The PDK used here is IHP SG13G2 with a modified .lib file: the timing, capacitance and power values were changed, while the .lef, .gds and wire RC files are unchanged. All results below are for the modified .lib, and differ from what the original PDK gives.

<file path="src/rtl/uart_rx_pkg.sv">
// rtl/uart_rx_pkg.sv - shared state encoding, oversample constants and parity helper for uart_rx_async
package uart_rx_pkg;

  typedef enum logic [2:0] {
    ST_IDLE,
    ST_START,
    ST_DATA,
    ST_PARITY,
    ST_STOP,
    ST_BRK_WAIT
  } rx_state_e;

  localparam int         OVERSAMPLE  = 16;
  localparam logic [3:0] MID_SAMPLE  = 4'd7;
  localparam logic [3:0] LAST_SAMPLE = 4'(OVERSAMPLE - 1);

  // Even-parity sum of the data bits in use; callers xor in odd_n_even.
  function automatic logic calc_parity(input logic [7:0] data, input logic bit8);
    return bit8 ? ^data : ^data[6:0];
  endfunction

endpackage

</file>
<file path="src/rtl/uart_rx_filter.sv">
// rtl/uart_rx_filter.sv - rx synchroniser plus 3-sample majority filter clocked by baud_clock
module uart_rx_filter #(
  parameter int SYNC_STAGES = 2
) (
  input  logic clk,
  input  logic reset,
  input  logic baud_clock,
  input  logic rx,
  output logic frx
);

  logic [SYNC_STAGES-1:0] sync_q, sync_d;
  logic [2:0]             hist_q, hist_d;

  always_comb begin
    sync_d = {sync_q[SYNC_STAGES-2:0], rx};
    hist_d = hist_q;
    if (baud_clock) begin
      hist_d = {hist_q[1:0], sync_q[SYNC_STAGES-1]};
    end
  end

  // Reset to the idle-high line level so a reset never looks like a start edge.
  always_ff @(posedge clk) begin
    if (reset) begin
      sync_q <= '1;
      hist_q <= 3'b111;
    end else begin
      sync_q <= sync_d;
      hist_q <= hist_d;
    end
  end

  assign frx = (hist_q[0] & hist_q[1]) | (hist_q[0] & hist_q[2]) | (hist_q[1] & hist_q[2]);

endmodule

</file>
<file path="src/rtl/uart_rx_async.sv">
// rtl/uart_rx_async.sv - 16x oversampling UART receiver with holding register or external FIFO delivery
module uart_rx_async
  import uart_rx_pkg::*;
#(
  parameter int RX_FIFO     = 0,
  parameter int SYNC_STAGES = 2
) (
  input  logic       clk,
  input  logic       reset,
  input  logic       baud_clock,
  input  logic       rx,
  input  logic       bit8,
  input  logic       parity_en,
  input  logic       odd_n_even,
  input  logic       read_rx_byte,
  input  logic       fifo_full,
  output logic [7:0] rx_byte,
  output logic       rx_ready,
  output logic       fifo_write,
  output logic       parity_err,
  output logic       framing_err,
  output logic       overflow,
  output logic       rx_idle
);

  logic frx;

  uart_rx_filter #(
    .SYNC_STAGES(SYNC_STAGES)
  ) u_filter (
    .clk        (clk),
    .reset      (reset),
    .baud_clock (baud_clock),
    .rx         (rx),
    .frx        (frx)
  );

  rx_state_e  state_q, state_d;
  logic [3:0] samp_cnt_q, samp_cnt_d;
  logic [2:0] bit_cnt_q, bit_cnt_d;
  logic [7:0] shift_q, shift_d;
  logic       bit8_q, bit8_d;
  logic       parity_en_q, parity_en_d;
  logic       odd_q, odd_d;
  logic       par_pend_q, par_pend_d;
  logic [7:0] rx_byte_q, rx_byte_d;
  logic       rx_ready_q, rx_ready_d;
  logic       fifo_write_q, fifo_write_d;
  logic       parity_err_q, parity_err_d;
  logic       framing_err_q, framing_err_d;
  logic       overflow_q, overflow_d;

  logic       deliver;
  logic [2:0] data_last;
  logic [7:0] byte_asm;

  // Bits enter at bit 7, so a 7-bit frame sits in [7:1] and needs one more shift.
  assign data_last = bit8_q ? 3'd7 : 3'd6;
  assign byte_asm  = bit8_q ? shift_q : {1'b0, shift_q[7:1]};

  always_comb begin
    state_d       = state_q;
    samp_cnt_d    = samp_cnt_q;
    bit_cnt_d     = bit_cnt_q;
    shift_d       = shift_q;
    bit8_d        = bit8_q;
    parity_en_d   = parity_en_q;
    odd_d         = odd_q;
    par_pend_d    = par_pend_q;
    rx_byte_d     = rx_byte_q;
    rx_ready_d    = rx_ready_q;
    fifo_write_d  = 1'b0;
    parity_err_d  = parity_err_q;
    framing_err_d = framing_err_q;
    overflow_d    = overflow_q;
    deliver       = 1'b0;

    if (read_rx_byte) begin
      rx_ready_d    = 1'b0;
      parity_err_d  = 1'b0;
      framing_err_d = 1'b0;
      overflow_d    = 1'b0;
    end

    if (baud_clock) begin
      case (state_q)
        ST_IDLE: begin
          if (!frx) begin
            state_d    = ST_START;
            samp_cnt_d = 4'd0;
          end
        end
        ST_START: begin
          samp_cnt_d = samp_cnt_q + 4'd1;
          if (samp_cnt_q == MID_SAMPLE) begin
            samp_cnt_d = 4'd0;
            if (frx) begin
              state_d = ST_IDLE;
            end else begin
              state_d     = ST_DATA;
              bit_cnt_d   = 3'd0;
              bit8_d      = bit8;
              parity_en_d = parity_en;
              odd_d       = odd_n_even;
              par_pend_d  = 1'b0;
            end
          end
        end
        ST_DATA: begin
          samp_cnt_d = samp_cnt_q + 4'd1;
          if (samp_cnt_q == LAST_SAMPLE) begin
            shift_d = {frx, shift_q[7:1]};
            if (bit_cnt_q == data_last) begin
              state_d = parity_en_q ? ST_PARITY : ST_STOP;
            end else begin
              bit_cnt_d = bit_cnt_q + 3'd1;
            end
          end
        end
        ST_PARITY: begin
          samp_cnt_d = samp_cnt_q + 4'd1;
          if (samp_cnt_q == LAST_SAMPLE) begin
            par_pend_d = frx ^ calc_parity(byte_asm, bit8_q) ^ odd_q;
            state_d    = ST_STOP;
          end
        end
        ST_STOP: begin
          samp_cnt_d = samp_cnt_q + 4'd1;
          if (samp_cnt_q == LAST_SAMPLE) begin
            deliver = 1'b1;
            state_d = frx ? ST_IDLE : ST_BRK_WAIT;
          end
        end
        ST_BRK_WAIT: begin
          if (frx) begin
            state_d = ST_IDLE;
          end
        end
        default: state_d = ST_IDLE;
      endcase
    end

    // Delivery is evaluated after the clear so a same-cycle load or overflow wins.
    if (deliver) begin
      if (RX_FIFO == 0) begin
        if (!rx_ready_q || read_rx_byte) begin
          rx_byte_d     = byte_asm;
          parity_err_d  = par_pend_q;
          framing_err_d = ~frx;
          rx_ready_d    = 1'b1;
        end else begin
          overflow_d = 1'b1;
        end
      end else begin
        if (!fifo_full) begin
          rx_byte_d     = byte_asm;
          parity_err_d  = par_pend_q;
          framing_err_d = ~frx;
          fifo_write_d  = 1'b1;
        end else begin
          overflow_d = 1'b1;
        end
      end
    end
  end

  always_ff @(posedge clk) begin
    if (reset) begin
      state_q       <= ST_IDLE;
      samp_cnt_q    <= 4'd0;
      bit_cnt_q     <= 3'd0;
      shift_q       <= 8'h00;
      bit8_q        <= 1'b0;
      parity_en_q   <= 1'b0;
      odd_q         <= 1'b0;
      par_pend_q    <= 1'b0;
      rx_byte_q     <= 8'h00;
      rx_ready_q    <= 1'b0;
      fifo_write_q  <= 1'b0;
      parity_err_q  <= 1'b0;
      framing_err_q <= 1'b0;
      overflow_q    <= 1'b0;
    end else begin
      state_q       <= state_d;
      samp_cnt_q    <= samp_cnt_d;
      bit_cnt_q     <= bit_cnt_d;
      shift_q       <= shift_d;
      bit8_q        <= bit8_d;
      parity_en_q   <= parity_en_d;
      odd_q         <= odd_d;
      par_pend_q    <= par_pend_d;
      rx_byte_q     <= rx_byte_d;
      rx_ready_q    <= rx_ready_d;
      fifo_write_q  <= fifo_write_d;
      parity_err_q  <= parity_err_d;
      framing_err_q <= framing_err_d;
      overflow_q    <= overflow_d;
    end
  end

  assign rx_byte     = rx_byte_q;
  assign rx_ready    = rx_ready_q;
  assign fifo_write  = fifo_write_q;
  assign parity_err  = parity_err_q;
  assign framing_err = framing_err_q;
  assign overflow    = overflow_q;
  assign rx_idle     = (state_q == ST_IDLE);

endmodule

</file>
<file path="config.mk">
export PLATFORM = ihp-sg13g2
export DESIGN_NAME = uart_rx_async
export DESIGN_NICKNAME = d
export VERILOG_FILES = /design/src/rtl/uart_rx_pkg.sv /design/src/rtl/uart_rx_filter.sv /design/src/rtl/uart_rx_async.sv
export SDC_FILE = /design/constraint.sdc
export NUM_CORES = 1
export LEC_CHECK = 0
export ABC_AREA = 1
export BUFFER_PORTS_ARGS = -buffer_cell sg13g2_buf_2
export CORE_MARGIN = 30
export CORE_UTILIZATION = 54
export CTS_BUF_LIST = sg13g2_buf_4
export DETAILED_ROUTE_END_ITERATION = 8
export GPL_TIMING_DRIVEN = 0
export HOLD_SLACK_MARGIN = 0.12
export LIB_FILES = /design/modified/sg13g2_stdcell_typ_1p20V_25C.lib
export PLACE_DENSITY_LB_ADDON = 0.08
export SETUP_SLACK_MARGIN = 0.1
export SLEW_MARGIN = 20
export SYNTH_ARGS = -nofsm -noshare
export SYNTH_HDL_FRONTEND = slang
export SYNTH_HIERARCHICAL = 1
export SYNTH_SLANG_ARGS = --single-unit
export TNS_END_PERCENT = 100
</file>
<file path="constraint.sdc">
create_clock -name clk -period 0.9 [get_ports clk]
set_input_delay 0.27 -clock clk [delete_from_list [all_inputs] [get_ports clk]]
set_output_delay 0.27 -clock clk [all_outputs]
set_load 0.05 [all_outputs]
</file>
<file path="ihp-sg13g2_excerpts/config.mk">
# Excerpt of ihp-sg13g2/config.mk
# The design's config.mk overrides what is set with ?=.
export DONT_USE_CELLS += \
sg13g2_lgcp_1 \
sg13g2_sighold \
sg13g2_slgcp_1 \
sg13g2_dfrbp_2
export CORE_MARGIN ?= 17.5
export PLACE_DENSITY ?= 0.65
export MIN_ROUTING_LAYER    ?= Metal2
export MAX_ROUTING_LAYER    ?= Metal5
</file>
<file path="ihp-sg13g2_excerpts/tech.lef">
# Excerpt of ihp-sg13g2/lef/sg13g2_tech.lef
LAYER Metal1
  TYPE ROUTING ;
  DIRECTION HORIZONTAL ;
  PITCH 0.42 ;
  WIDTH 0.16 ;
END Metal1
LAYER Metal2
  TYPE ROUTING ;
  DIRECTION VERTICAL ;
  PITCH 0.48 ;
  WIDTH 0.20 ;
END Metal2
LAYER Metal3
  TYPE ROUTING ;
  DIRECTION HORIZONTAL ;
  PITCH 0.42 ;
  WIDTH 0.20 ;
END Metal3
LAYER Metal4
  TYPE ROUTING ;
  DIRECTION VERTICAL ;
  PITCH 0.48 ;
  WIDTH 0.20 ;
END Metal4
LAYER Metal5
  TYPE ROUTING ;
  DIRECTION HORIZONTAL ;
  PITCH 0.42 ;
  WIDTH 0.20 ;
END Metal5
# Excerpt of ihp-sg13g2/lef/sg13g2_stdcell.lef
SITE CoreSite
  CLASS CORE ;
  SIZE 0.48 BY 3.78 ;
END CoreSite
</file>
<file path="ihp-sg13g2_excerpts/setRC.tcl">
# Excerpt of ihp-sg13g2/setRC.tcl
# Resistance in kohm and capacitance in pF, per um of wire. Final timing uses extracted values instead.
set_layer_rc -layer Metal2 -resistance 2.53519E-03 -capacitance 1.69121E-04
set_layer_rc -layer Metal3 -resistance 1.54329E-03 -capacitance 1.82832E-04
set_layer_rc -layer Metal4 -resistance 6.31424E-04 -capacitance 1.66454E-04
set_layer_rc -layer Metal5 -resistance 6.84051E-04 -capacitance 8.57431E-05
set_wire_rc -signal -resistance 2.07259E-03 -capacitance 1.73072E-04
set_wire_rc -clock -resistance 2.48603E-03 -capacitance 1.44812E-04
</file>
<file path="ihp-sg13g2_excerpts/modified/cells.lib">
/* modified .lib: these are not the original PDK's values */
/* An excerpt, not the whole library; the values are the modified ones that the flow read. It holds,
   for a selection of cell families, the type with the most total area after synthesis of run 1.
   Some cells of the worst setup path after layout of run 1 are included. Some of that path's arcs
   have their delay table, with only the index points near the path's slews and loads. Further
   tables are examples, with their first few index points only. Everything else is left out. */
/* /design/modified/sg13g2_stdcell_typ_1p20V_25C.lib (modified) */
library (sg13g2_stdcell_typ_1p20V_25C) {
  delay_model : table_lookup;
  capacitive_load_unit (1,pf);
  leakage_power_unit : "1pW";
  time_unit : "1ns";
  voltage_unit : "1V";
  nom_voltage : 1.2;
  power_lut_template (POWER_7x7ds1) {
    variable_1 : input_transition_time;
    variable_2 : total_output_net_capacitance;
  }
  lu_table_template (TIMING_DELAY_7x7ds1) {
    variable_1 : input_net_transition;
    variable_2 : total_output_net_capacitance;
  }
  power_lut_template (passive_POWER_7x1ds1) {
    variable_1 : input_transition_time;
  }
  cell (sg13g2_a21oi_1) {
    area : 9.072;
    cell_leakage_power : 182.018;
    pin (Y) {
      direction : "output";
      function : "!((A1*A2)+B1)";
      internal_power () {
        related_pin : "B1";
        rise_power (POWER_7x7ds1) {
          index_1 ("0.0186, 0.0966");
          index_2 ("0.001, 0.0234");
          values ( \
            "0.00220478, 0.00264468", \
            "0.00214634, 0.00240001" \
          );
        }
      }
    }
    pin (A1) {
      direction : "input";
      capacitance : 0.00244128;
    }
    pin (A2) {
      direction : "input";
      capacitance : 0.00247009;
    }
    pin (B1) {
      direction : "input";
      capacitance : 0.00233141;
    }
  }
  cell (sg13g2_a21oi_2) {
    area : 14.5152;
    pin (Y) {
      direction : "output";
      function : "!((A1*A2)+B1)";
      timing () {
        related_pin : "A1";
        timing_sense : negative_unate;
        timing_type : combinational;
        cell_fall (TIMING_DELAY_7x7ds1) {
          index_1 ("0.0186, 0.0966");
          index_2 ("0.001, 0.0468, 0.078");
          values ( \
            "0.0234614, 0.0868589, 0.128586", \
            "0.0414205, 0.114179, 0.156206" \
          );
        }
      }
    }
    pin (A1) {
      direction : "input";
      capacitance : 0.00470856;
    }
    pin (A2) {
      direction : "input";
      capacitance : 0.00492503;
    }
    pin (B1) {
      direction : "input";
      capacitance : 0.00456849;
    }
  }
  cell (sg13g2_buf_8) {
    area : 23.5872;
    cell_leakage_power : 775.813;
    pin (X) {
      direction : "output";
      function : "A";
      timing () {
        related_pin : "A";
        timing_sense : positive_unate;
        timing_type : combinational;
        cell_rise (TIMING_DELAY_7x7ds1) {
          index_1 ("0.0186, 0.0966");
          index_2 ("0.001, 0.1872");
          values ( \
            "0.0608987, 0.140295", \
            "0.10211, 0.182788" \
          );
        }
      }
    }
    pin (A) {
      direction : "input";
      capacitance : 0.00796618;
    }
  }
  cell (sg13g2_dfrbpq_1) {
    area : 48.9888;
    cell_leakage_power : 735.143;
    pin (Q) {
      direction : "output";
      function : "IQ";
    }
    pin (CLK) {
      direction : "input";
      capacitance : 0.00180029;
      internal_power () {
        rise_power (passive_POWER_7x1ds1) {
          index_1 ("0.0186, 0.0966");
          values ( \
            "0.0199947, 0.0192955" \
          );
        }
      }
    }
    pin (D) {
      direction : "input";
      capacitance : 0.000922753;
    }
    pin (RESET_B) {
      direction : "input";
      capacitance : 0.00330633;
    }
    ff (IQ,IQN) {
      clear : "RESET_B'";
      clocked_on : "CLK";
      next_state : "D";
    }
  }
  cell (sg13g2_dfrbpq_2) {
    area : 50.8032;
    pin (Q) {
      direction : "output";
      function : "IQ";
      timing () {
        related_pin : "CLK";
        timing_sense : non_unate;
        timing_type : rising_edge;
        cell_rise (TIMING_DELAY_7x7ds1) {
          index_1 ("0.0186, 0.0966");
          index_2 ("0.001, 0.0468");
          values ( \
            "0.144032, 0.205751", \
            "0.176324, 0.238035" \
          );
        }
      }
    }
    pin (CLK) {
      direction : "input";
      capacitance : 0.00180639;
    }
    pin (D) {
      direction : "input";
      capacitance : 0.000925132;
    }
    pin (RESET_B) {
      direction : "input";
      capacitance : 0.00333497;
    }
    ff (IQ,IQN) {
      clear : "RESET_B'";
      clocked_on : "CLK";
      next_state : "D";
    }
  }
  cell (sg13g2_inv_1) {
    area : 5.4432;
    cell_leakage_power : 69.3035;
    pin (Y) {
      direction : "output";
      function : "!(A)";
    }
    pin (A) {
      direction : "input";
      capacitance : 0.00194987;
    }
  }
  cell (sg13g2_inv_2) {
    area : 7.2576;
    pin (Y) {
      direction : "output";
      function : "!(A)";
      timing () {
        related_pin : "A";
        timing_sense : negative_unate;
        timing_type : combinational;
        cell_rise (TIMING_DELAY_7x7ds1) {
          index_1 ("0.0186, 0.0966");
          index_2 ("0.001, 0.0468, 0.078");
          values ( \
            "0.0141266, 0.0665987, 0.100764", \
            "0.0265942, 0.100106, 0.135641" \
          );
        }
      }
    }
    pin (A) {
      direction : "input";
      capacitance : 0.00385892;
    }
  }
  cell (sg13g2_nand2_1) {
    area : 7.2576;
    cell_leakage_power : 145.43;
    pin (Y) {
      direction : "output";
      function : "!(A*B)";
      internal_power () {
        related_pin : "B";
        rise_power (POWER_7x7ds1) {
          index_1 ("0.0186, 0.0966, 0.174");
          index_2 ("0.001, 0.0234");
          values ( \
            "0.00235932, 0.00253777", \
            "0.00217481, 0.00237313", \
            "0.00231552, 0.00229854" \
          );
        }
      }
    }
    pin (A) {
      direction : "input";
      capacitance : 0.0023376;
    }
    pin (B) {
      direction : "input";
      capacitance : 0.00241228;
    }
  }
  cell (sg13g2_nand2_2) {
    area : 10.8864;
    pin (Y) {
      direction : "output";
      function : "!(A*B)";
      timing () {
        related_pin : "B";
        timing_sense : negative_unate;
        timing_type : combinational;
        cell_fall (TIMING_DELAY_7x7ds1) {
          index_1 ("0.0186, 0.0966, 0.174");
          index_2 ("0.001, 0.0468");
          values ( \
            "0.0238133, 0.0945613", \
            "0.0407224, 0.120809", \
            "0.0502157, 0.143209" \
          );
        }
      }
    }
    pin (A) {
      direction : "input";
      capacitance : 0.00452921;
    }
    pin (B) {
      direction : "input";
      capacitance : 0.00462764;
    }
  }
  cell (sg13g2_nor2_1) {
    area : 7.2576;
    cell_leakage_power : 184.09;
    pin (Y) {
      direction : "output";
      function : "!(A+B)";
    }
    pin (A) {
      direction : "input";
      capacitance : 0.00246295;
    }
    pin (B) {
      direction : "input";
      capacitance : 0.00236444;
    }
  }
  cell (sg13g2_nor3_2) {
    area : 16.3296;
    pin (Y) {
      direction : "output";
      function : "!(A+B+C)";
      timing () {
        related_pin : "C";
        timing_sense : negative_unate;
        timing_type : combinational;
        cell_rise (TIMING_DELAY_7x7ds1) {
          index_1 ("0.0186, 0.0966, 0.174");
          index_2 ("0.001, 0.0468");
          values ( \
            "0.043983, 0.24085", \
            "0.066051, 0.268697", \
            "0.0796015, 0.297776" \
          );
        }
      }
    }
    pin (A) {
      direction : "input";
      capacitance : 0.00466535;
    }
    pin (B) {
      direction : "input";
      capacitance : 0.00465896;
    }
    pin (C) {
      direction : "input";
      capacitance : 0.0045132;
    }
  }
  cell (sg13g2_o21ai_1) {
    area : 9.072;
    cell_leakage_power : 214.022;
    pin (Y) {
      direction : "output";
      function : "!((A1+A2)*B1)";
      timing () {
        related_pin : "A1";
        timing_sense : negative_unate;
        timing_type : combinational;
        cell_rise (TIMING_DELAY_7x7ds1) {
          index_1 ("0.0186, 0.0966, 0.174");
          index_2 ("0.001, 0.0234");
          values ( \
            "0.0441154, 0.147594", \
            "0.0629299, 0.168981", \
            "0.0751634, 0.187285" \
          );
        }
      }
    }
    pin (A1) {
      direction : "input";
      capacitance : 0.00279839;
    }
    pin (A2) {
      direction : "input";
      capacitance : 0.0027727;
    }
    pin (B1) {
      direction : "input";
      capacitance : 0.00266399;
    }
  }
  cell (sg13g2_tiehi) {
    area : 7.2576;
    cell_leakage_power : 84.7765;
    pin (L_HI) {
      direction : "output";
      function : "1";
    }
  }
  cell (sg13g2_xnor2_1) {
    area : 14.5152;
    cell_leakage_power : 344.738;
    pin (Y) {
      direction : "output";
      function : "!(A^B)";
      timing () {
        related_pin : "A";
        timing_sense : non_unate;
        timing_type : combinational;
        cell_rise (TIMING_DELAY_7x7ds1) {
          index_1 ("0.0186, 0.0966");
          index_2 ("0.001, 0.0234, 0.039");
          values ( \
            "0.0380773, 0.13049, 0.193443", \
            "0.0573565, 0.153008, 0.216215" \
          );
        }
      }
    }
    pin (A) {
      direction : "input";
      capacitance : 0.00539692;
    }
    pin (B) {
      direction : "input";
      capacitance : 0.00488478;
    }
  }
}
</file>
Results with the modified .lib:
## Word-level counts from Yosys, hierarchy flattened

Index checks and enable logic that the tools add are counted.

| storage, ports and cells | value |
|---|---|
| output and inout port bits | 14 |
| input port bits | 9 |
| memories kept | 0 |
| latch bits | 0 |
| memory bits (read-only) | 0 |
| memory bits (writable) | 0 |
| logic and storage cells | 99 |
| bits in registers | 39 |

| operators by class | value |
|---|---|
| add/subtract/negate cells | 2 |
| multiply operators | 0 |
| bitwise gates (word level) | 8 |
| shifts and indexed selects | 0 |
| order comparisons | 0 |
| divide/modulo/power cells | 0 |
| eq/ne operators | 17 |
| muxes and demuxes | 41 |
| reductions and logical operators | 16 |

Operators by type and width:

| kind | count |
|---|---|
| 3-bit two-way mux | 13 |
| 1-bit two-way mux | 20 |
| 2-bit inequality test (second input constant) | 9 |
| 3-bit one-hot mux with 6 select lines | 1 |
| 4-bit one-hot mux with 3 select lines | 1 |
| 4-bit two-way mux | 2 |
| 8-bit two-way mux | 1 |
| 8-bit AND reduction | 1 |
| 8-bit parity | 1 |
| 7-bit parity | 1 |
| 3-bit by 2-bit == test with 1-bit output (second input constant) | 2 |
| 3-bit == test (second input constant) | 2 |
| 3-bit one-hot mux with 2 select lines | 1 |
| 3-bit AND reduction | 2 |
| 6-bit AND reduction | 1 |
| 5-bit AND reduction | 1 |
| 4-bit by 1-bit adder with 4-bit output (second input constant) | 1 |
| 4-bit by 3-bit == test with 1-bit output (second input constant) | 1 |
| 4-bit == test (second input constant) | 1 |
| 4-bit AND reduction | 1 |
| 2-bit nonzero test | 2 |
| 3-bit by 1-bit adder with 3-bit output (second input constant) | 1 |
| 1-bit AND | 3 |
| 3-bit by 1-bit == test with 1-bit output (second input constant) | 1 |
| other kinds (12) | 14 |

## Depth between registers and ports, before layout

Gate-level depths: netlist of run 1.

| logic depth | value |
|---|---|
| depth after elaboration | 7 |
| gate-level depth with buffers | 12 |
| depth with buffers taken out | 12 |

## By module

The synthesis of run 1 kept the hierarchy.

Modules (own cells, without submodules):

| module | times used | area an instance (sq um) | cells an instance | sequential area each (sq um) |
|---|---|---|---|---|
| uart_rx_async | 1 | 3,666.8 | 270 | 1,665.6 |
| uart_rx_filter | 1 | 391.9 | 23 | 244.9 |

## Worst setup path after synthesis of run 1

Ideal clock, no wire load.

| timing | value |
|---|---|
| kind | register to register |
| start point | register state_q[0] |
| end point | register samp_cnt_q[2] |
| slack | 0.122 ns |
| setup time | 0.108 ns |
| required time | 0.792 ns |
| cell stages (with the launch flop) | 10 |
| data arrival time | 0.670 ns |
| path through | dfrbpq_1 inv_1 nand3_1 inv_1 nand2_1 nand2_1 inv_1 o21ai_1 inv_1 nor3_1 |

| on the way | value |
|---|---|
| elaborated cells between the ends (all ways) | 10 |
| classes of those cells | eq/ne (5); mux (1); reduce/logical (4) |

RTL lines:

| what | RTL line | source |
|---|---|---|
| start: declaration | uart_rx_async.sv:38 | `rx_state_e state_q, state_d;` |
| start signal: assignment | uart_rx_async.sv:184 | `state_q <= state_d;` |
| 3-bit logical NOT (*) | - |  |
| named net rx_idle | uart_rx_async.sv:23 | `output logic rx_idle` |
| 2-bit inequality test (no source line) / 3-bit nonzero test (equally long branches) | - |  |
| 3-bit AND reduction (no source line) | - |  |
| end signal: assignment | uart_rx_async.sv:185 | `samp_cnt_q <= samp_cnt_d;` |
| end: declaration | uart_rx_async.sv:39 | `logic [3:0] samp_cnt_q, samp_cnt_d;` |

Mark *: on every way through the listed nets, which the timed path passes. The rest lies on a longest branch.
A chain may end at the register's enable or synchronous reset.

## Worst setup path in the final report of run 1

| timing | value |
|---|---|
| start point | register samp_cnt_q[0] |
| end point | register overflow_q (netlist: overflow) |

| on the way | value |
|---|---|
| word-level cells in the longest chain between the ends | 5 |

RTL lines:

| what | RTL line | source |
|---|---|---|
| 4-bit == test | uart_rx_async.sv:129 | `if (samp_cnt_q == LAST_SAMPLE) begin` |
| 1-bit two-way mux | uart_rx_async.sv:129 |  |
| 1-bit two-way mux | uart_rx_async.sv:86 | `case (state_q)` |
| 1-bit two-way mux | uart_rx_async.sv:85 | `if (baud_clock) begin` |
| 1-bit two-way mux | uart_rx_async.sv:144 | `if (deliver) begin` |
| end signal: assignment | uart_rx_async.sv:197 | `overflow_q <= overflow_d;` |
| end: declaration | uart_rx_async.sv:51 | `logic overflow_q, overflow_d;` |

No other way between the ends.

## Use of the excerpt's cells after synthesis of run 1

Instances and area:

| cell | count | total area (sq um) |
|---|---|---|
| dfrbpq_1 | 39 | 1,910.6 |
| nand2_1 | 59 | 428.2 |
| a21oi_1 | 37 | 335.7 |
| o21ai_1 | 34 | 308.4 |
| inv_1 | 40 | 217.7 |
| xnor2_1 | 5 | 72.6 |
| nand2_2 | 6 | 65.3 |
| nor2_1 | 9 | 65.3 |
| buf_8 | 2 | 47.2 |
| a21oi_2 | 1 | 14.5 |
| tiehi | 2 | 14.5 |
| inv_2 | 1 | 7.3 |
| other types (15) | 58 | 571.5 |
| all cells | 293 | 4,058.7 |

## Worst setup path after layout of run 1, arc by arc

Loads are pin plus wire capacitance. Wire resistance can move a delay away from a plain table lookup.

| launch | value |
|---|---|
| kind | register to register |
| clock arrival at the launching flip-flop | 0.2368 ns |

Arcs:

| cell | arc | edges | input wire delay (ns) | slew at the input (ns) | load capacitance (pF) | cell delay (ns) |
|---|---|---|---|---|---|---|
| dfrbpq_2 | CLK to Q | rise to rise | 0.0000 | 0.0365 | 0.0110 | 0.1648 |
| nand2_2 | B to Y | rise to fall | 0.0001 | 0.0313 | 0.0084 | 0.0383 |
| inv_2 | A to Y | fall to rise | 0.0001 | 0.0282 | 0.0090 | 0.0252 |
| nand2_2 | A to Y | rise to fall | 0.0001 | 0.0208 | 0.0088 | 0.0323 |
| inv_4 | A to Y | fall to rise | 0.0001 | 0.0276 | 0.0086 | 0.0191 |
| nand2_2 | A to Y | rise to fall | 0.0000 | 0.0140 | 0.0141 | 0.0389 |
| inv_4 | A to Y | fall to rise | 0.0002 | 0.0394 | 0.0098 | 0.0218 |
| nand2_2 | A to Y | rise to fall | 0.0001 | 0.0166 | 0.0092 | 0.0320 |
| nor2_2 | B to Y | fall to rise | 0.0001 | 0.0333 | 0.0190 | 0.0869 |
| buf_2 | A to X | rise to rise | 0.0004 | 0.0925 | 0.0098 | 0.1146 |
| buf_2 | A to X | rise to rise | 0.0002 | 0.0370 | 0.0068 | 0.0803 |
| buf_2 | A to X | rise to rise | 0.0001 | 0.0286 | 0.0090 | 0.0797 |
| buf_8 | A to X | rise to rise | 0.0000 | 0.0326 | 0.0129 | 0.0733 |
| a21oi_2 | A1 to Y | rise to fall | 0.0002 | 0.0224 | 0.0056 | 0.0307 |
| nor3_2 | C to Y | fall to rise | 0.0000 | 0.0265 | 0.0019 | 0.0501 |

| end of the path | value |
|---|---|
| data arrival time | 1.1266 ns |
| required time | 1.0384 ns |
| slack | -0.0882 ns |

Results with the modified .lib:
==> results of run 1 <==
## metrics by stage
| stage | instance area (µm²) | worst slack (ns) | setup TNS (ns) | power (mW) |
|---|---|---|---|---|
| after floorplan | 4330 | 0.122 | 0 | 4.38 |
| after global placement | 4510 | -0.0290 | -0.191 | 4.42 |
| after detailed placement | 4570 | -0.281 | -3.18 | 4.43 |
| after CTS | 5520 | -0.0265 | -0.100 | 5.20 |
| after global routing | 5750 | -0.132 | -1.94 | 5.32 |
| final | 5750 | -0.0882 | -0.645 | 5.22 |
## cell families (layout without fill, tap and decap cells)
kind of cell,Yosys count,in the layout,synth area share [%]
and+or+nand+nor,112,112,22.6
AOI/OAI and AO/OA,75,75,17.1
buffers and inverters,54,143,9.12
DFF,39,39,47.1
xor gates and xnor gates,10,10,3.58
other,3,40,0.536
## worst reg2reg max path, delay by kind of cell (launching register included)
kind                   cells  stage delay [ns]
AO/OA/AOI/OAI              1             0.03
buffers and inverters      7             0.41
flip-flops                 1             0.16
AND/OR/NAND/NOR            6             0.28
## how the worst max path moves through the flow
stage          cells after the start  slack (ns)       endpoint          start
2_1_floorplan                      9        0.12  samp_cnt_q[2]     state_q[0]
3_3_place_gp                       7       -0.03     rx_byte[4]     baud_clock
3_5_place_dp                       9       -0.28     rx_byte[6]     baud_clock
4_1_cts                            4       -0.03        rx_idle     state_q[1]
6_report                          14       -0.09       overflow  samp_cnt_q[0]
5_1_grt                           14       -0.13       overflow  samp_cnt_q[0]
## cell type report
cell class | instances | area share, %
flip-flops and latches | 39 | 33.8
multi-input cells | 197 | 32.1
repair buffers | 79 | 18.6
inverters | 45 | 5.14
tie cells | 40 | 5.05
plain buffers | 9 | 2.93
clock buffers | 9 | 2.27
clock inverters | 1 | 0.0946
## cell usage in the layout, fill, tap and decap left out, types with 11 or more instances in the layout
cell	n
inv_1	36
dfrbpq_1	20
buf_2	13
a21oi_1	29
nand2_2	11
tiehi	39
buf_8	25
o21ai_1	34
nand3_1	19
dfrbpq_2	19
nand2_1	54
buf_1	44
## power by group through the flow
stage	sequential (mW)	combinational, mW	clock, mW
6_report	4.25	0.200	0.777
5_1_grt	4.24	0.222	0.860
4_1_cts	4.25	0.165	0.790
3_5_place_dp	4.29	0.141	0
3_3_place_gp	4.29	0.135	0
2_1_floorplan	4.28	0.0960	0
## what timing repair did
action                                 4_1_cts  5_1_grt
setup endpoints to repair                   45       47
gates resized for setup                     93       22
setup buffers                               37       13
pin swaps                                   25       18
hold buffers                                 0        1
endpoints found under the hold margin        0        1
## state kept, by name, summed over array words and instances, names as in the netlist
| name | cells |
|---|---|
| rx_byte | 8 |
| shift_q | 8 |
| samp_cnt_q | 4 |
| bit_cnt_q | 3 |
| state_q | 3 |
| u_filter/hist_q | 3 |
| u_filter/sync_q | 2 |
| bit8_q | 1 |
| framing_err | 1 |
| odd_q | 1 |
| overflow | 1 |
| par_pend_q | 1 |
| parity_en_q | 1 |
| parity_err | 1 |
| rx_ready | 1 |
## per-layer routing
metal   vias up  GRT usage (%)
Metal5        -              0
Metal1     1192              -
Metal2     1026           13.6
Metal3      108           7.74
Metal4        2         0.0209
==> summary.md, run 1 <==
The kind of start point of the critical path is a flop. Setup violations remaining at the end of the flow were counted as 19. The analysis attributes to net switching a power of 0.442 mW. Critical register-to-register path endpoint: overflow.

In this design, the critical path's most frequently occurring cell is nand2_2. Dividing the detail-routed via count by the number of cells gives 5.56. The hold path startpoint is rx. In this run the clock root is driven by a buf_4. In this run, flip-flops and latches consume 81.3% of the power. The cell family contributing the most delay on the critical path is buffers and inverters.

The run gives 12.8 mm as the global-route wire length before repair. On the critical path, the stage with the largest delay is an instance of dfrbpq_2. The residual overflow from global routing is 0, and the Metal4 routed wirelength is 498 µm. For this run, the leading register cell type out of synthesis is dfrbpq_1. The number of cells on the worst reg-to-reg path came out at 14.

The die covers 21500 µm². In the post-synthesis netlist, the biggest area contributors are dfrbpq_1, nand2_1, a21oi_1. The internal portion of the total power is 4.78 mW.

The initial standard-cell utilization of the core is 56.5%. In this run the top signal layer used is Metal5. The total wirelength of the detailed-routed design is 8.79 mm, and the clock latency at the later pin of the worst-skew pair is 0.24 ns.

The buffer depth of the longest clock path came out at 2. The share of synthesized area occupied by flip-flops and latches was 47.1%; the half-perimeter wire length after placement was 5.41 mm. For the post-synthesis instance area, the log shows 4060 µm².

The run finished, with violations left. The portion of total power attributed to combinational logic was 3.8%. Net switching is 8.46% of the power. The count of distinct cell types in the synthesized netlist is 27, and the utilization of the core after routing is 80.1%.

The final reports fail on negative setup slack. The critical register-to-register path startpoint is samp_cnt_q[0]. Averaged over all synthesized cells, the footprint is 13.9 µm². Of all nets on the critical path, the largest fanout is 2. The number of top-level pins was 23; the initial antenna violation count was 0. For the pin with the worst max-slew slack, the measured transition is 0.188 ns. The tightest hold path in the finished design has a slack of 0.166 ns. After layout, the worst path uses 110% of the clock period.

Compared with the post-synthesis result, the final layout area differs by 41.8%. The share of total power dissipated in the clock network is 14.9%. The path category of the worst min-delay check is in -> reg. Ranked by instance count, the synthesized netlist is headed by nand2_1, inv_1, dfrbpq_1. On the worst path, the slowest cell contributes a delay of 0.16 ns. Routability-driven placement finished with a final weighted congestion of 0.483.

The run gives 0 as the hold violation total from the final report. The signal on the critical path passes through nand2_2 -> inv_2 -> nand2_2 -> inv_4 -> nand2_2 -> inv_4 -> nand2_2 -> nor2_2 -> buf_2 -> buf_2 -> buf_2 -> buf_8 -> a21oi_2 -> nor3_2. The antenna cell count was 0; the fraction of synthesized cell area taken by the top area cell type was 47.1%. The run gives 4 as the first-pass iteration count of the detailed router. For this block, the initial DRC count from the detailed router was 158.

The tools report the number of max-fanout violations in the final report as 0. The tools report the kind of end point of the critical path as a flop. The tools report the floorplan core area as 7190 µm². The max-slew violation count was 0; the chip width was 147 µm. Summing all multi-input logic gate instances after layout gives 1850 µm². At the end of the flow, the number of nets in the layout was 429. Clock-pin slew was measured on the worst setup and hold paths at 0.04 ns. At the worst endpoint, the required time is 1.04 ns. Once placement completed, the tool counted placed cells totaling 358. For the worst setup path, the data arrival time is 1.13 ns. Of all cell types, the one taking the most synthesized area is dfrbpq_1. The number of global-route vias before repair was 2161. Max capacitance violation total: 0.

The run gives 419 as the final instance count without filler cells. The number of warnings printed during yosys synthesis is 4. Fill cells in the final layout number 278. The clock tree synthesis step divided the H-tree into 3 levels. The critical path contains buffers and inverters numbering 7 combined.

Along the worst hold path, the cell count comes to 2. Maximum clock skew at final layout: 0.00648 ns. Across the placement rows, the number of tap cells is 0. For the Metal2 wire length, the log shows 4.90 mm.

The terminating pin of the worst hold path was u_filter/sync_q[0]. The setup slack of the critical path after layout came out at -0.0882 ns. Number of vias in the routed layout: 2328. Dividing the detail-routed wire length by the instance count gives 21.0 µm. Counting flops and latches in the post-synthesis netlist gives 39. The run gives 3.37 mm as the Metal3 layer wire length in the routed design.

For this design the static power due to leakage is 199 nW. The number of DRC violations after detailed routing is 0. Registers take 1950 µm². The number of I/O port buffers was 20. The maximum clock frequency is 1.01 GHz, and the pin count of the biggest net entering global routing is 9. In this run the remaining antenna-violating nets after routing total 0. The smallest clock period supported by the final layout is computed as 0.988 ns. From bottom edge to top edge, the die measures 147 µm. Global routing consumed, over all layers together, 5.17% of the routing resources. The setup path with the least slack is of type reg -> reg. Power spread over the standard cell area amounts to 908 nW/µm². Of the cells placed in the final design, the portion with a size suffix greater than 1 is 26.3%. For this design, the sink count on the clock tree is 39.

The gate count after technology mapping is 293. The total clock buffers created by CTS came out at 9. Yosys instantiated no cell more often than nand2_1.

The run gives 22 as the count of standard-cell rows. TritonCTS built the clock tree. The flop-to-flop setup slack was -0.09 ns; the worst ir drop on vdd was 15.5 mV. The normalized max-slew margin is 92.5%. Setup repair after global routing could not meet its margin everywhere.
(Power assumes the default switching activity.)
==> run 2, diff against run 1 <==
Settings changed: CORE_UTILIZATION 54 to 45.
Results with the modified .lib:
==> summary.md, run 2 (synthesis results as in run 1) <==
The final instance count without filler cells is 440 (+5.0%), and the H-tree depth is 3 (unchanged). In this run the critical register-to-register path is captured at samp_cnt_q[1]. Number of DRC violations after detailed routing: 0 (unchanged). The run gives 13.4 mm (+4.4%) as the global-route wire length before repair.

The total clock buffers created by CTS was 9 (unchanged). The worst hold path belongs to the class in -> reg. The share of cells above drive strength 1 was 27.3% (+1.0 points). The run gives 0.505 (+4.5%) as the placer congestion estimate. Initial antenna violation count: 0 (unchanged).

The run gives 5 (+1) as the first-pass iteration count of the detailed router. The clock latency at the later pin of the worst-skew pair is 0.24 ns (about the same). The final worst-path cycle share was 110% (about the same).

The chip width is 155 µm (+5.6%). For the die outline area, the log shows 24000 µm² (+12%). CTS placed an instance of buf_4 at the clock tree root. Compared with the post-synthesis result, the final layout area differs by 46.8%. The Metal3 layer wire length in the routed design was 3.70 mm (+9.6%); the normalized max-slew margin was 92.5% (about the same). The critical path starts at samp_cnt_q[0]. For the pin count of the biggest net entering global routing, the log shows 9 (unchanged). The final critical path time including I/O delays and setup was 0.988 ns (-0.000444 ns); the floorplan core area was 8940 µm² (+24%). The number of vias in the routed layout is 2226 (-4.4%).

The highest metal layer with signal wires was Metal5. The setup-violating endpoint count in the final report is 5 (-14), and the maximum clock skew at final layout is 0.00565 ns (-0.000824 ns). The DRC marker count from the first detailed-route iteration was 112 (-29%); the maximum clock frequency was 1.01 GHz (about the same). The tools report the kind of start point of the critical path as a flop.

The run finished, with violations left. The run gives 0 (unchanged) as the residual overflow from global routing. Number of max-fanout violations in the final report: 0 (unchanged).

The run gives 467 (+68%) as the count of filler cells inserted in the layout. STA classifies the critical path endpoint as a flop. The net total in the final layout is 450 (+4.9%).

The logs give 0 (unchanged) for the hold violation total from the final report and 358 (unchanged) for the post-placement cell count. The run gives 0 (unchanged) as the max-slew violation count. The critical path is of the reg -> reg type.

In this run the worst setup path terminates at samp_cnt_q[1]. The number of cells on the worst reg-to-reg path was 11 (-3). The startpoint identified for the worst register-to-register timing path is samp_cnt_q[0].

The instance area after placement was 4570 µm² (unchanged). The number of global-route vias before repair came out at 2317 (+7.2%). Wire length per cell: 18.9 µm (-9.7%).

The number of top-level pins is 23 (unchanged), and the height of the die is 155 µm (+5.6%). The leakage component of the power was 323 nW (+62%); the transition time at the pin with the least slew margin was 0.189 ns (+0.000906 ns). The setup slack of the critical path after layout was -0.0877 ns (+0.000444 ns); the max capacitance violation total was 0 (unchanged).

Setup repair after global routing could not meet its margin everywhere. The average vias per placed instance is 5.06 (-8.9%), and the buffer depth of the longest clock path is 2 (unchanged). The number of I/O port buffers is 20 (unchanged). The Metal4 routed wirelength is 224 µm (-55%), and the antenna cell count is 0 (unchanged).

The initial standard-cell utilization of the core was 45.4% (-11 points). For the data arrival time of the critical path, the log shows 1.13 ns (about the same). The tools report the combined area of the multi-input logic cells as 1850 µm² (+0.30%).

Power density over the cells: 882 nW/µm² (-2.9%). The total routing usage reported by global routing came out at 4.92% (-0.25 points). For the flop-to-flop setup slack, the log shows -0.09 ns (about the same). The top cell types in the final layout, fill and taps aside, are buf_1, nand2_1, tiehi. The number of well-tap cells placed was 0 (unchanged).

For the total wirelength of the detailed-routed design, the log shows 8.33 mm (-5.1%). Leaving out fill and tap cells, the most frequent cell in the layout is buf_1. For the half-perimeter wire length after placement, the log shows 5.32 mm (-1.6%). The register area was 1950 µm² (about the same); the required time at the endpoint of the critical path was 1.04 ns (about the same).

For the worst ir drop on vdd, the log shows 12.5 mV (-19%). The final cell area excluding filler cells was 5960 µm² (+3.6%). The checks that failed: negative setup slack.

TritonCTS built the clock tree. The tools report the residual antenna-violating net count after detailed routing as 0 (unchanged). The Metal2 wire length was 4.41 mm (-10%).

The count of standard-cell rows is 25 (+14%). The register clock-pin slew on the reported worst setup and hold paths came out at 0.04 ns (about the same). The number of clock sinks is 39 (unchanged), and the highest net fanout along the worst path is 2 (unchanged).
run 2: stage by stage:
step	setup TNS [ns]	hold WS (ns)	util, %	setup WS [ns]	total power, mW
2_1_floorplan	0	0.202	-	0.122	4.38
3_3_place_gp	-0.455	0.205	50.5	-0.0569	4.42
3_5_place_dp	-3.88	0.208	51.1	-0.322	4.43
4_1_cts	-0.0401	0.129	63.3	-0.0127	5.23
5_1_grt	-1.23	0.140	66.7	-0.149	5.37
6_report	-0.176	0.165	66.7	-0.0877	5.25
run 2: area by class of cell:
type / instances / area share [%]
sequential: 39 / 32.7
inverter: 45 / 5.08
clock buffer: 9 / 2.19
clock inverter: 1 / 0.0913
buffer: 9 / 2.83
tie: 40 / 4.87
timing repair buffer: 100 / 21.2
multi-input combinational: 197 / 31.1
run 2: worst min path at each step:
stage,slack [ns],startpoint,endpoint,depth (start not counted)
2_1_floorplan,0.20,u_filter/sync_q[0],u_filter/sync_q[1],1
3_3_place_gp,0.20,u_filter/sync_q[0],u_filter/sync_q[1],1
3_5_place_dp,0.21,u_filter/sync_q[0],u_filter/sync_q[1],1
4_1_cts,0.13,read_rx_byte,overflow,2
5_1_grt,0.14,rx,u_filter/sync_q[0],2
6_report,0.16,rx,u_filter/sync_q[0],2
run 2: timing repair:
item,4_1_cts,5_1_grt
hold endpoints to repair,0,1
cloned,0,0
pin swaps,31,13
setup endpoints to repair,44,46
hold buffers,0,1
setup buffers,53,18
resized for setup,92,36
run 2: critical path, stage by stage, from the launching register on:
cell and delay, ns:
dfrbpq_2 0.16, nand2_2 0.03, buf_1 0.07, buf_1 0.09, buf_1 0.10, buf_1 0.08, buf_1 0.07, buf_1 0.07
buf_2 0.08, buf_2 0.08, nand2_2 0.03, a21oi_2 0.03
run 2: per-layer routing:
metal	GRT usage, %	vias up
Metal1	-	1234
Metal2	11.9	947
Metal3	8.19	43
Metal4	0	2
Metal5	0	-
run 2: power by group:
group,internal (mW),switching [mW]
combinational,0.108,0.116
clock,0.456,0.329
sequential,4.24,0.00596
total,4.80,0.451
==> run 3, diff against run 2 <==
Settings changed: GPL_TIMING_DRIVEN 0 to 1.
Results with the modified .lib:
==> summary.md, run 3 (synthesis results as in run 1) <==
The logs give 11.3 mm (-15%) for the global-route wire length before repair and 2 (unchanged) for the buffer depth of the longest clock path. The wire length per cell was 17.9 µm (-5.7%). Final critical path time including I/O delays and setup: 0.909 ns (-0.0789 ns).

The top cell types in the final layout, fill and taps aside, are nand2_1, tiehi, buf_1. The maximum clock skew at final layout was 0.00711 ns (+0.00146 ns); the chip width was 155 µm (unchanged). The logs give 0 (unchanged) for the max capacitance violation total and 0.25 ns (about the same) for the clock latency at the later pin of the worst-skew pair.

Maximum clock frequency: 1.10 GHz (+8.7%). The run gives 15.0% (about the same) as the part of the total power dissipated in the clock network. The residual overflow from global routing was 0 (unchanged); the layout overhead on the synthesized area was 32.6%. Hold violation total from the final report: 0 (unchanged).

The logs give 8.26 mV (-34%) for the worst ir drop on vdd and 0.507 (+0.36%) for the placer congestion estimate. The logs give 9 (unchanged) for the total clock buffers created by CTS and 45.4% (unchanged) for the initial standard-cell utilization of the core. The average vias per placed instance is 5.10 (+0.72%). The DRC marker count from the first detailed-route iteration was 122 (+8.9%); the register clock-pin slew on the reported worst setup and hold paths was 0.04 ns (about the same).

The tools report the initial antenna violation count as 0 (unchanged). The power density over the cells works out to 967 nW/µm² (+9.7%). The count of standard-cell rows is 25 (unchanged), and the share of cells above drive strength 1 is 22.3% (-5.0 points). The run gives 0 (unchanged) as the number of DRC violations after detailed routing. Path category of the worst min-delay check: in -> reg. The number of vias in the routed layout was 2079 (-6.6%); the number of well-tap cells placed was 0 (unchanged). The switching power total is 0.431 mW (-4.5%), and the number of I/O port buffers is 20 (unchanged). Net total in the final layout: 418 (-7.1%).

The number of max-fanout violations in the final report was 0 (unchanged); the data arrival time of the critical path was 0.64 ns (-0.49 ns). The sequential share of power is 81.5% (+0.7 points), and the proportion of total power due to net switching is 8.28% (-0.30 points). The number of top-level pins is 23 (unchanged). The tools report the H-tree depth as 3 (unchanged). The transition time at the pin with the least slew margin came out at 0.144 ns (-0.0450 ns). The run gives 0 (unchanged) as the max-slew violation count. Kind of end point of the critical path: a primary output. Setup repair after global routing could not meet its margin everywhere. The total wirelength of the detailed-routed design is 7.29 mm (-13%), and the required time at the endpoint of the critical path is 0.63 ns (-0.41 ns). The tools report the residual antenna-violating net count after detailed routing as 0 (unchanged). For the leakage component of the power, the log shows 366 nW (+13%). The setup slack of the critical path after layout is -0.00883 ns (+0.0789 ns), and the antenna cell count is 0 (unchanged). The internal power component is 4.77 mW (-0.63%). The tools report the normalized max-slew margin as 94.3% (+1.8 points). Post-placement setup slack: 0.0242 ns (+0.346 ns). The pin count of the biggest net entering global routing is 9 (unchanged). The height of the die was 155 µm (unchanged). The number of clock sinks is 39 (unchanged). The kind of critical path is reg -> out. The worst hold slack came out at 0.147 ns (-0.0179 ns). The first-pass iteration count of the detailed router is 4 (-1), and the number of global-route vias before repair is 2041 (-12%).

The floorplan core area is 8940 µm² (unchanged), and the total routing usage reported by global routing is 4.19% (-0.73 points). The highest net fanout along the worst path was 2 (unchanged). The flow ran to the end, but the final reports show violations.

The tools report the die outline area as 24000 µm² (unchanged). Half-perimeter wire length after placement: 5.17 mm (-3.0%). The final reports fail on negative setup slack. Portion of total power attributed to combinational logic: 3.5% (-0.8 points). TritonCTS built the clock tree.

The final worst-path cycle share was 101% (-8.8 points). STA classifies the critical path startpoint as a flop. The tools report the setup-violating endpoint count in the final report as 1 (-4). Clock root buffer: buf_4. Most frequent standard cell in the layout excluding fill and tap cells: nand2_1.
## run 3: per-layer routing
metal,wire length [µm],vias up,global-route usage (%)
Metal3,3320,47,7.01
Metal5,0,-,0
Metal4,252,0,0
Metal1,-,1163,-
Metal2,3720,869,10.1
## run 3: final timing paths
path | from | endpoint | slack (ns) | cells after the start
setup / recovery | state_q[1] | rx_idle | -0.009 | 4
hold / removal | read_rx_byte | overflow | 0.15 | 2
hold reg to reg | u_filter/sync_q[0] | u_filter/sync_q[1] | 0.21 | 1
setup reg to reg | state_q[1] | shift_q[7] | 0.03 | 8
## run 3: metrics by stage
stage | utilization [%] | cells | total power, mW | cell area, µm² | TNS [ns]
after CTS | 58.4 | 393 | 5.22 | 5220 | -0.00453
final | 60.2 | 408 | 5.20 | 5380 | -0.00883
after detailed placement | 51.3 | 362 | 4.43 | 4590 | 0
after global routing | 60.2 | 408 | 5.32 | 5380 | -0.628
after global placement | 51.3 | 362 | 4.43 | 4590 | 0
after floorplan | - | 330 | 4.38 | 4330 | 0
## run 3: area by class of cell
type                            instances  area (µm²)
Fill cell                             494        3550
Sequential cell                        39        1940
Multi-Input combinational cell        197        1790
Timing Repair Buffer                   77         938
Tie cell                               40         290
Inverter                               45         287
Clock buffer                            9         131
Clock inverter                          1        5.44
## run 3: timing repair
item / in CTS / in global routing
resized for setup: 58 / 16
setup endpoints to repair: 36 / 45
setup buffers: 21 / 15
hold buffers: 0 / 0
pin swaps: 11 / 9
endpoints found under the hold margin: 0 / 0
## run 3: worst max-delay path, cell delays in order, from the launching register on
cell	delay [ns]
dfrbpq_2	0.17
inv_4	0.02
nand3_1	0.08
inv_2	0.04
buf_8	0.09
## run 3: power groups by stage
| stage | clock [mW] | sequential, mW | combinational, mW |
|---|---|---|---|
| after global placement | 0 | 4.29 | 0.146 |
| after global routing | 0.874 | 4.24 | 0.206 |
| after CTS | 0.806 | 4.24 | 0.174 |
| after detailed placement | 0 | 4.29 | 0.147 |
| final | 0.780 | 4.24 | 0.183 |
| after floorplan | 0 | 4.28 | 0.0960 |
